File: src/rtl/mac_stream_cluster_if.sv
// Stream and configuration bundle for mac_stream_cluster.
// The slave modport is the MAC cluster; master is the fetch/writeback side driving it.
interface mac_stream_cluster_if #(
  parameter int LANES     = 4,
  parameter int IN_WIDTH  = 8,
  parameter int ACC_WIDTH = 32,
  parameter int CNT_WIDTH = 16
);
  logic                           cset;
  logic                           cfg_signed;
  logic                           cfg_sat;
  logic [CNT_WIDTH-1:0]           cfg_len;
  logic [LANES*ACC_WIDTH-1:0]     cfg_init;
  logic                           in_valid;
  logic                           in_ready;
  logic [LANES*IN_WIDTH-1:0]      a;
  logic [LANES*IN_WIDTH-1:0]      b;
  logic                           out_valid;
  logic                           out_ready;
  logic [LANES*ACC_WIDTH-1:0]     out;
  logic [LANES-1:0]               out_ovf;
  logic                           busy;

  modport slave (
    input  cset, cfg_signed, cfg_sat, cfg_len, cfg_init,
    input  in_valid, a, b, out_ready,
    output in_ready, out_valid, out, out_ovf, busy
  );

  modport master (
    output cset, cfg_signed, cfg_sat, cfg_len, cfg_init,
    output in_valid, a, b, out_ready,
    input  in_ready, out_valid, out, out_ovf, busy
  );
endinterface

File: src/rtl/mac_stream_cluster.sv
// LANES-wide multiply-accumulate cluster: two-stage pipeline (multiply, accumulate),
// emits one dot-product per cfg_len beats, optional saturation with sticky overflow.
module mac_stream_cluster #(
  parameter int LANES     = 4,
  parameter int IN_WIDTH  = 8,
  parameter int ACC_WIDTH = 32,
  parameter int CNT_WIDTH = 16
) (
  input  logic                 clk,
  input  logic                 rst,
  mac_stream_cluster_if.slave  bus
);
  localparam int PW = 2 * IN_WIDTH;
  localparam logic [ACC_WIDTH-1:0] SMAX = {1'b0, {(ACC_WIDTH-1){1'b1}}};
  localparam logic [ACC_WIDTH-1:0] SMIN = {1'b1, {(ACC_WIDTH-1){1'b0}}};

  logic                               signed_q, signed_d;
  logic                               sat_q, sat_d;
  logic [CNT_WIDTH-1:0]               len_q, len_d;
  logic [LANES-1:0][ACC_WIDTH-1:0]    init_q, init_d;
  logic [LANES-1:0][PW-1:0]           p_q, p_d;
  logic                               p_valid_q, p_valid_d;
  logic [LANES-1:0][ACC_WIDTH-1:0]    acc_q, acc_d;
  logic [LANES-1:0]                   ovf_q, ovf_d;
  logic [CNT_WIDTH-1:0]               cnt_q, cnt_d;
  logic [LANES-1:0][ACC_WIDTH-1:0]    out_q, out_d;
  logic [LANES-1:0]                   out_ovf_q, out_ovf_d;
  logic                               out_valid_q, out_valid_d;

  logic [LANES-1:0][PW-1:0]           prod_w;
  logic [LANES-1:0][ACC_WIDTH-1:0]    sum_w;
  logic [LANES-1:0]                   ovf_w;
  logic                               stall, accept, advance, last, busy, cfg_load;

  assign stall    = out_valid_q & ~bus.out_ready;
  assign accept   = bus.in_valid & ~stall;
  assign advance  = p_valid_q & ~stall;
  assign last     = (cnt_q == len_q - CNT_WIDTH'(1));
  assign busy     = p_valid_q | out_valid_q | (cnt_q != '0);
  assign cfg_load = bus.cset & ~busy;

  assign bus.in_ready  = ~stall;
  assign bus.out_valid = out_valid_q;
  assign bus.out       = out_q;
  assign bus.out_ovf   = out_ovf_q;
  assign bus.busy      = busy;

  // Operands are extended to PW bits so a PW-bit product is exact in either signedness.
  for (genvar g = 0; g < LANES; g++) begin : g_lane
    logic [PW-1:0]        ax, bx;
    logic [ACC_WIDTH:0]   accx, px, sf;

    assign ax = {{IN_WIDTH{signed_q & bus.a[g*IN_WIDTH+IN_WIDTH-1]}}, bus.a[g*IN_WIDTH +: IN_WIDTH]};
    assign bx = {{IN_WIDTH{signed_q & bus.b[g*IN_WIDTH+IN_WIDTH-1]}}, bus.b[g*IN_WIDTH +: IN_WIDTH]};
    assign prod_w[g] = ax * bx;

    assign px   = {{(ACC_WIDTH-PW+1){signed_q & p_q[g][PW-1]}}, p_q[g]};
    assign accx = {signed_q & acc_q[g][ACC_WIDTH-1], acc_q[g]};
    assign sf   = accx + px;

    // One guard bit: signed overflow when the top two bits disagree, unsigned on carry-out.
    assign ovf_w[g] = signed_q ? (sf[ACC_WIDTH] ^ sf[ACC_WIDTH-1]) : sf[ACC_WIDTH];
    assign sum_w[g] = !(sat_q & ovf_w[g]) ? sf[ACC_WIDTH-1:0] :
                      !signed_q           ? {ACC_WIDTH{1'b1}} :
                      sf[ACC_WIDTH]       ? SMIN : SMAX;
  end

  always_comb begin
    signed_d    = signed_q;
    sat_d       = sat_q;
    len_d       = len_q;
    init_d      = init_q;
    p_d         = p_q;
    p_valid_d   = p_valid_q;
    acc_d       = acc_q;
    ovf_d       = ovf_q;
    cnt_d       = cnt_q;
    out_d       = out_q;
    out_ovf_d   = out_ovf_q;
    out_valid_d = out_valid_q;

    if (cfg_load) begin
      signed_d = bus.cfg_signed;
      sat_d    = bus.cfg_sat;
      len_d    = (bus.cfg_len == '0) ? CNT_WIDTH'(1) : bus.cfg_len;
      init_d   = bus.cfg_init;
      acc_d    = bus.cfg_init;
      ovf_d    = '0;
      cnt_d    = '0;
    end

    if (!stall) begin
      p_valid_d = accept;
    end
    if (accept) begin
      p_d = prod_w;
    end

    if (out_valid_q && bus.out_ready) begin
      out_valid_d = 1'b0;
    end

    // advance implies busy, so it never coincides with a config load.
    if (advance) begin
      if (last) begin
        out_d       = sum_w;
        out_ovf_d   = ovf_q | ovf_w;
        out_valid_d = 1'b1;
        acc_d       = init_q;
        ovf_d       = '0;
        cnt_d       = '0;
      end else begin
        acc_d = sum_w;
        ovf_d = ovf_q | ovf_w;
        cnt_d = cnt_q + CNT_WIDTH'(1);
      end
    end
  end

  always_ff @(posedge clk or posedge rst) begin
    if (rst) begin
      signed_q    <= 1'b0;
      sat_q       <= 1'b0;
      len_q       <= CNT_WIDTH'(1);
      init_q      <= '0;
      p_q         <= '0;
      p_valid_q   <= 1'b0;
      acc_q       <= '0;
      ovf_q       <= '0;
      cnt_q       <= '0;
      out_q       <= '0;
      out_ovf_q   <= '0;
      out_valid_q <= 1'b0;
    end else begin
      signed_q    <= signed_d;
      sat_q       <= sat_d;
      len_q       <= len_d;
      init_q      <= init_d;
      p_q         <= p_d;
      p_valid_q   <= p_valid_d;
      acc_q       <= acc_d;
      ovf_q       <= ovf_d;
      cnt_q       <= cnt_d;
      out_q       <= out_d;
      out_ovf_q   <= out_ovf_d;
      out_valid_q <= out_valid_d;
    end
  end
endmodule
File: src/flat_wrapper.sv
// flat-port wrapper written by rule: the top's interface ports become plain ports
module mac_stream_cluster_flat 
#(
  parameter int LANES     = 4,
  parameter int IN_WIDTH  = 8,
  parameter int ACC_WIDTH = 32,
  parameter int CNT_WIDTH = 16
)
  (clk, rst, bus_cset, bus_cfg_signed, bus_cfg_sat, bus_cfg_len, bus_cfg_init, bus_in_valid, bus_a, bus_b, bus_out_ready, bus_in_ready, bus_out_valid, bus_out, bus_out_ovf, bus_busy);
  mac_stream_cluster_if #(.LANES(LANES), .IN_WIDTH(IN_WIDTH), .ACC_WIDTH(ACC_WIDTH), .CNT_WIDTH(CNT_WIDTH)) bus_i ();
  input  logic clk;
  input  logic rst;
  input wire logic [$bits(bus_i.cset)-1:0] bus_cset;
  input wire logic [$bits(bus_i.cfg_signed)-1:0] bus_cfg_signed;
  input wire logic [$bits(bus_i.cfg_sat)-1:0] bus_cfg_sat;
  input wire logic [$bits(bus_i.cfg_len)-1:0] bus_cfg_len;
  input wire logic [$bits(bus_i.cfg_init)-1:0] bus_cfg_init;
  input wire logic [$bits(bus_i.in_valid)-1:0] bus_in_valid;
  input wire logic [$bits(bus_i.a)-1:0] bus_a;
  input wire logic [$bits(bus_i.b)-1:0] bus_b;
  input wire logic [$bits(bus_i.out_ready)-1:0] bus_out_ready;
  output wire logic [$bits(bus_i.in_ready)-1:0] bus_in_ready;
  output wire logic [$bits(bus_i.out_valid)-1:0] bus_out_valid;
  output wire logic [$bits(bus_i.out)-1:0] bus_out;
  output wire logic [$bits(bus_i.out_ovf)-1:0] bus_out_ovf;
  output wire logic [$bits(bus_i.busy)-1:0] bus_busy;
  assign bus_i.cset = bus_cset;
  assign bus_i.cfg_signed = bus_cfg_signed;
  assign bus_i.cfg_sat = bus_cfg_sat;
  assign bus_i.cfg_len = bus_cfg_len;
  assign bus_i.cfg_init = bus_cfg_init;
  assign bus_i.in_valid = bus_in_valid;
  assign bus_i.a = bus_a;
  assign bus_i.b = bus_b;
  assign bus_i.out_ready = bus_out_ready;
  assign bus_in_ready = bus_i.in_ready;
  assign bus_out_valid = bus_i.out_valid;
  assign bus_out = bus_i.out;
  assign bus_out_ovf = bus_i.out_ovf;
  assign bus_busy = bus_i.busy;
  mac_stream_cluster #(.LANES(LANES), .IN_WIDTH(IN_WIDTH), .ACC_WIDTH(ACC_WIDTH), .CNT_WIDTH(CNT_WIDTH)) u_core (.clk(clk), .rst(rst), .bus(bus_i));
endmodule
File: config.mk
export PLATFORM = ihp-sg13g2
export DESIGN_NAME = mac_stream_cluster_flat
export DESIGN_NICKNAME = d
export VERILOG_FILES = /design/src/rtl/mac_stream_cluster_if.sv /design/src/rtl/mac_stream_cluster.sv /design/src/flat_wrapper.sv
export SDC_FILE = /design/constraint.sdc
export NUM_CORES = 2
export LEC_CHECK = 0
export BUFFER_PORTS_ARGS = -buffer_cell sg13g2_buf_2
export CAP_MARGIN = 20
export CORE_ASPECT_RATIO = 0.8
export CORE_MARGIN = 25
export CORE_UTILIZATION = 40
export DETAILED_ROUTE_END_ITERATION = 8
export MAX_ROUTING_LAYER = Metal4
export PLACE_DENSITY_LB_ADDON = 0.05
export RECOVER_POWER = 25
export SKIP_LAST_GASP = 1
export SYNTH_ARGS = -nofsm -noshare
export SYNTH_HDL_FRONTEND = slang
export SYNTH_SLANG_ARGS = --single-unit
File: constraint.sdc
create_clock -name clk -period 12.55 [get_ports clk]
set_input_delay 1.8825 -clock clk [delete_from_list [all_inputs] [get_ports clk]]
set_output_delay 1.8825 -clock clk [all_outputs]
set_load 0.02 [all_outputs]
==> summary.md <==
| Metric | Value |
|---|---|
| Cts repair resizes | `0` |
| Seq/Total Area, Yosys | `30.1%` |
| Tapcell Cnt | `0` |
| Startpoint Class | `input pin` |
| WP data required | `12770 ps` |
| Max Slew Vio Count | `0` |
| Max-fanout violation count | `1` |
| Largest family of logic cells by synthesized area | `simple AND/OR/NAND/NOR gates` |
| Sink of the worst hold path | `u_core.bus.out[48]$_DFFE_PP0P_` |
| Die Ht | `450 um` |
| Post-placement cell count | `6136` |
| Status | `finished with violations` |
| Max-Cap Viols | `0` |
| Area leader, netlist | `dfrbpq_1` |
| Slew @ Worst Pin | `around 790 ps` |
| Synth cell types | `36` |
| Setup bufs post-CTS | `0` |
| Yosys reg bits | `492` |
| First-pass GRT wire length | `297000 um` |
| WP buf/inv | `2` |
| CTS tree | `built` |
| LEAKAGE | `7.53 uW` |
| Hold Buf Count CTS | `0` |
| Via count | `between 40000 and 50000` |
| Root Driver | `buf_16` |
| Hold Path Class | `flop to flop` |
| Mapped Avg Cell Area | `13.2 um^2` |
| Syn_nets | `6262` |
| Hold Startpoint | `u_core.bus.out[48]$_DFFE_PP0P_` |
| Setup Skew | `12.7 ps` |
| Reg2reg end | `u_core.acc_q[71]$_DFFE_PP0P_` |
| Die area | `approximately 250000 um^2` |
| Post-route insts no fill | `approximately 6200` |
| Predominant post-synthesis flop cell | `dfrbpq_1` |
| Post-synth top area share | `30.1%` |
| Cell Rows | `105` |
| CP cell instances | `buf_2, buf_1, nand2_1, xnor2_1, xnor2_1, xor2_1, xnor2_1, mux2_1, or2_1, a21o_1, a21oi_1, nor2_1, a221oi_1, a221oi_1, a221oi_1, mux2_1, or3_1, nand3_1` |
| Multi-input gate area | `47900 um^2` |
| Clk slew on worst S/H paths | `30 ps` |
| Hpwl dp | `approximately 160000 um` |
| Vias in the first global route | `between 40000 and 50000` |
| Post-layout util | `between 40 and 50%` |
| I/O pins | `350` |
| Remaining antenna violation count | `0` |
| Hold depth | `2` |
| WL per Instance | `31.9 um` |
| # fillers | `12595` |
| 1st-pass router iterations | `5` |
| Setup total negative slack | `0 ps` |
| FF-to-FF path depth | `17` |
| Tmin final | `4830 ps` |
| Fmax achieved | `0.207 GHz` |
| Synth-to-layout area growth | `4.25%` |
| Crit path kind | `input pin to flop` |
| DR vias/cell | `6.47` |
| Storage element area | `24100 um^2` |
| Simple-Gate Fraction of Synth Area | `23.0%` |
| Failing checks | `fanout limit` |
| RSZ-0062 raised after global routing | `false` |
| Clk buf depth | `3` |
| WP data arrival | `5050 ps` |
| Sink Count | `492` |
| Pin count of the biggest net entering global routing | `17` |
| Grt total ovfl | `0` |
| H-tree levels | `4` |
| Cell area after synthesis | `80000 um^2` |
| Critical-path maximum fanout | `8` |
| Synthesized instance count | `6047` |
| Final Wtd Congestion | `0.649` |
| Mux contribution to synthesized area | `between 5 and 6%` |
| Synth top area cells | `dfrbpq_1, xnor2_1, nand2_1, o21ai_1, mux2_1` |
| Total CTS buffers | `a little under 80` |
| Pre-CTS WS | `7350 ps` |
| Final Hold Vio Count | `0` |
| Worst setup margin | `roughly 7700 ps` |
| Reg-to-Reg Start | `u_core.signed_q$_DFFE_PP0P_` |
| Die width | `550 um` |
| Drt initial violations | `1846` |
| CP delay by family, top | `compound AO/OA/AOI/OAI gates` |
| Share of post-route cells with drive strength above 1 | `4.95%` |
| Antenna cells | `0` |
| Slowest CP cell | `a221oi_1` |
| Top-count cell post-synth | `nand2_1` |
| Synth top cells by count | `nand2_1, o21ai_1, buf_1, xnor2_1, dfrbpq_1` |
| Core area | `198000 um^2` |
| PwrDens | `roughly 110 nW/um^2` |
| Starting Density | `40.4%` |
| Post-synthesis xor/xnor area fraction | `13.1%` |
| Compound-Gate Fraction of Synth Area | `18.2%` |
| Clock latency on the worst-skew pair | `between 300 and 400 ps` |
| Detailed Route WL | `198000 um` |
| Peak supply drop | `roughly 0.0028 V` |
| Slew HR | `68.3%` |
| Initial antenna violation count | `1` |
| Residual DRC | `0` |
| Yosys warning total | `1` |
| Setup Viol. Count Final | `0` |
| CP endpoint kind | `flop` |
| R2R Setup Slk | `a little over 8000 ps` |
| Final net count | `between 6000 and 7000` |
| Tcrit/Tclk final | `38.5%` |
| Max incr delay on CP | `320 ps` |
| GR Util All Layers | `13.9%` |
| Port Buffers | `349` |
sequential cells by signal, summed over array words and instances, names as in the netlist, 4 cells and up:
signal	count
u_core.acc_q	128
u_core.bus.out	128
u_core.bus.out_ovf	4
u_core.cnt_q	16
u_core.g_lane.px	64
u_core.init_q	128
u_core.len_q	16
u_core.ovf_q	4
stage by stage:
step                hold WS (ps)  cell area (um^2)  power [uW]
floorplan                    263             80000        6850
global placement             272             80000        7740
detailed placement           275             80000        7770
CTS                          282             83700        9240
global route                 294             83400        9810
finish                       278             83400        9170
per-layer routing:
metal	vias up	global-route usage [%]	wire length, um
Metal1	20926	-	-
Metal2	18793	21.6	93900
Metal3	515	18.8	101000
Metal4	0	0.0216	3320
Metal5	-	-	0
layout make-up:
class | instances | share of cell area [%]
multi-input cells | 4579 | 57.4
flip-flops and latches | 492 | 28.9
repair buffers | 843 | 7.80
clock inverters | 1 | 0.0130
inverters | 222 | 1.45
clock buffers | 81 | 4.40
worst max-delay path by stage:
stage / to / depth (start not counted) / slack (ps) / start
after CTS: u_core.g_lane[0].px[15]$_DFFE_PP0P_ / 19 / 7750 / bus_a[2]
after global routing: u_core.g_lane[0].px[15]$_DFFE_PP0P_ / 19 / 7350 / bus_a[2]
final: u_core.g_lane[0].px[15]$_DFFE_PP0P_ / 18 / 7720 / bus_b[4]
after detailed placement: u_core.g_lane[0].px[15]$_DFFE_PP0P_ / 19 / 7350 / bus_a[2]
after floorplan: u_core.acc_q[0]$_DFFE_PP0P_ / 1 / 2200 / rst
after global placement: u_core.g_lane[0].px[15]$_DFFE_PP0P_ / 19 / 7410 / bus_a[0]
cell usage in the layout, fill, tap and decap left out, drive strengths merged:
cell / count
or3: 27
nor3: 149
nand2: 766
a221oi: 98
nor2: 433
nand3b: 19
a22oi: 255
and4: 17
xnor2: 511
o21ai: 598
xor2: 212
dfrbpq: 492
mux2: 245
a21oi: 278
nand2b: 133
nand4: 76
and2: 177
nor2b: 79
a21o: 191
nand3: 138
or2: 83
buf: 924
nor4: 45
and3: 40
inv: 223
or4: 9
worst reg2reg max path, stage by stage, from the launching register on:
cell      delay, ps
dfrbpq_1        360
buf_1           320
inv_2           290
nor2_1          430
and2_1          240
a21oi_1         120
nor3_1          160
a221oi_1        240
nor3_1          240
a22oi_1         150
xnor2_1         210
nand2_1         280
xnor2_1         280
and2_1          260
buf_1           190
buf_1           200
o21ai_1         180
a221oi_1        170
kinds of logic after synthesis:
group | Yosys count
and+or+nand+nor | 2191
AOI/OAI and AO/OA | 1420
buffers and inverters | 976
xor gates and xnor gates | 723
DFF | 492
muxes | 245
power by group:
| group | internal [uW] | switching (uW) |
|---|---|---|
| Clock | 939 | 509 |
| Sequential | 3070 | 424 |
| Combinational | 1760 | 2460 |
Power figures use the tool's default switching activity.
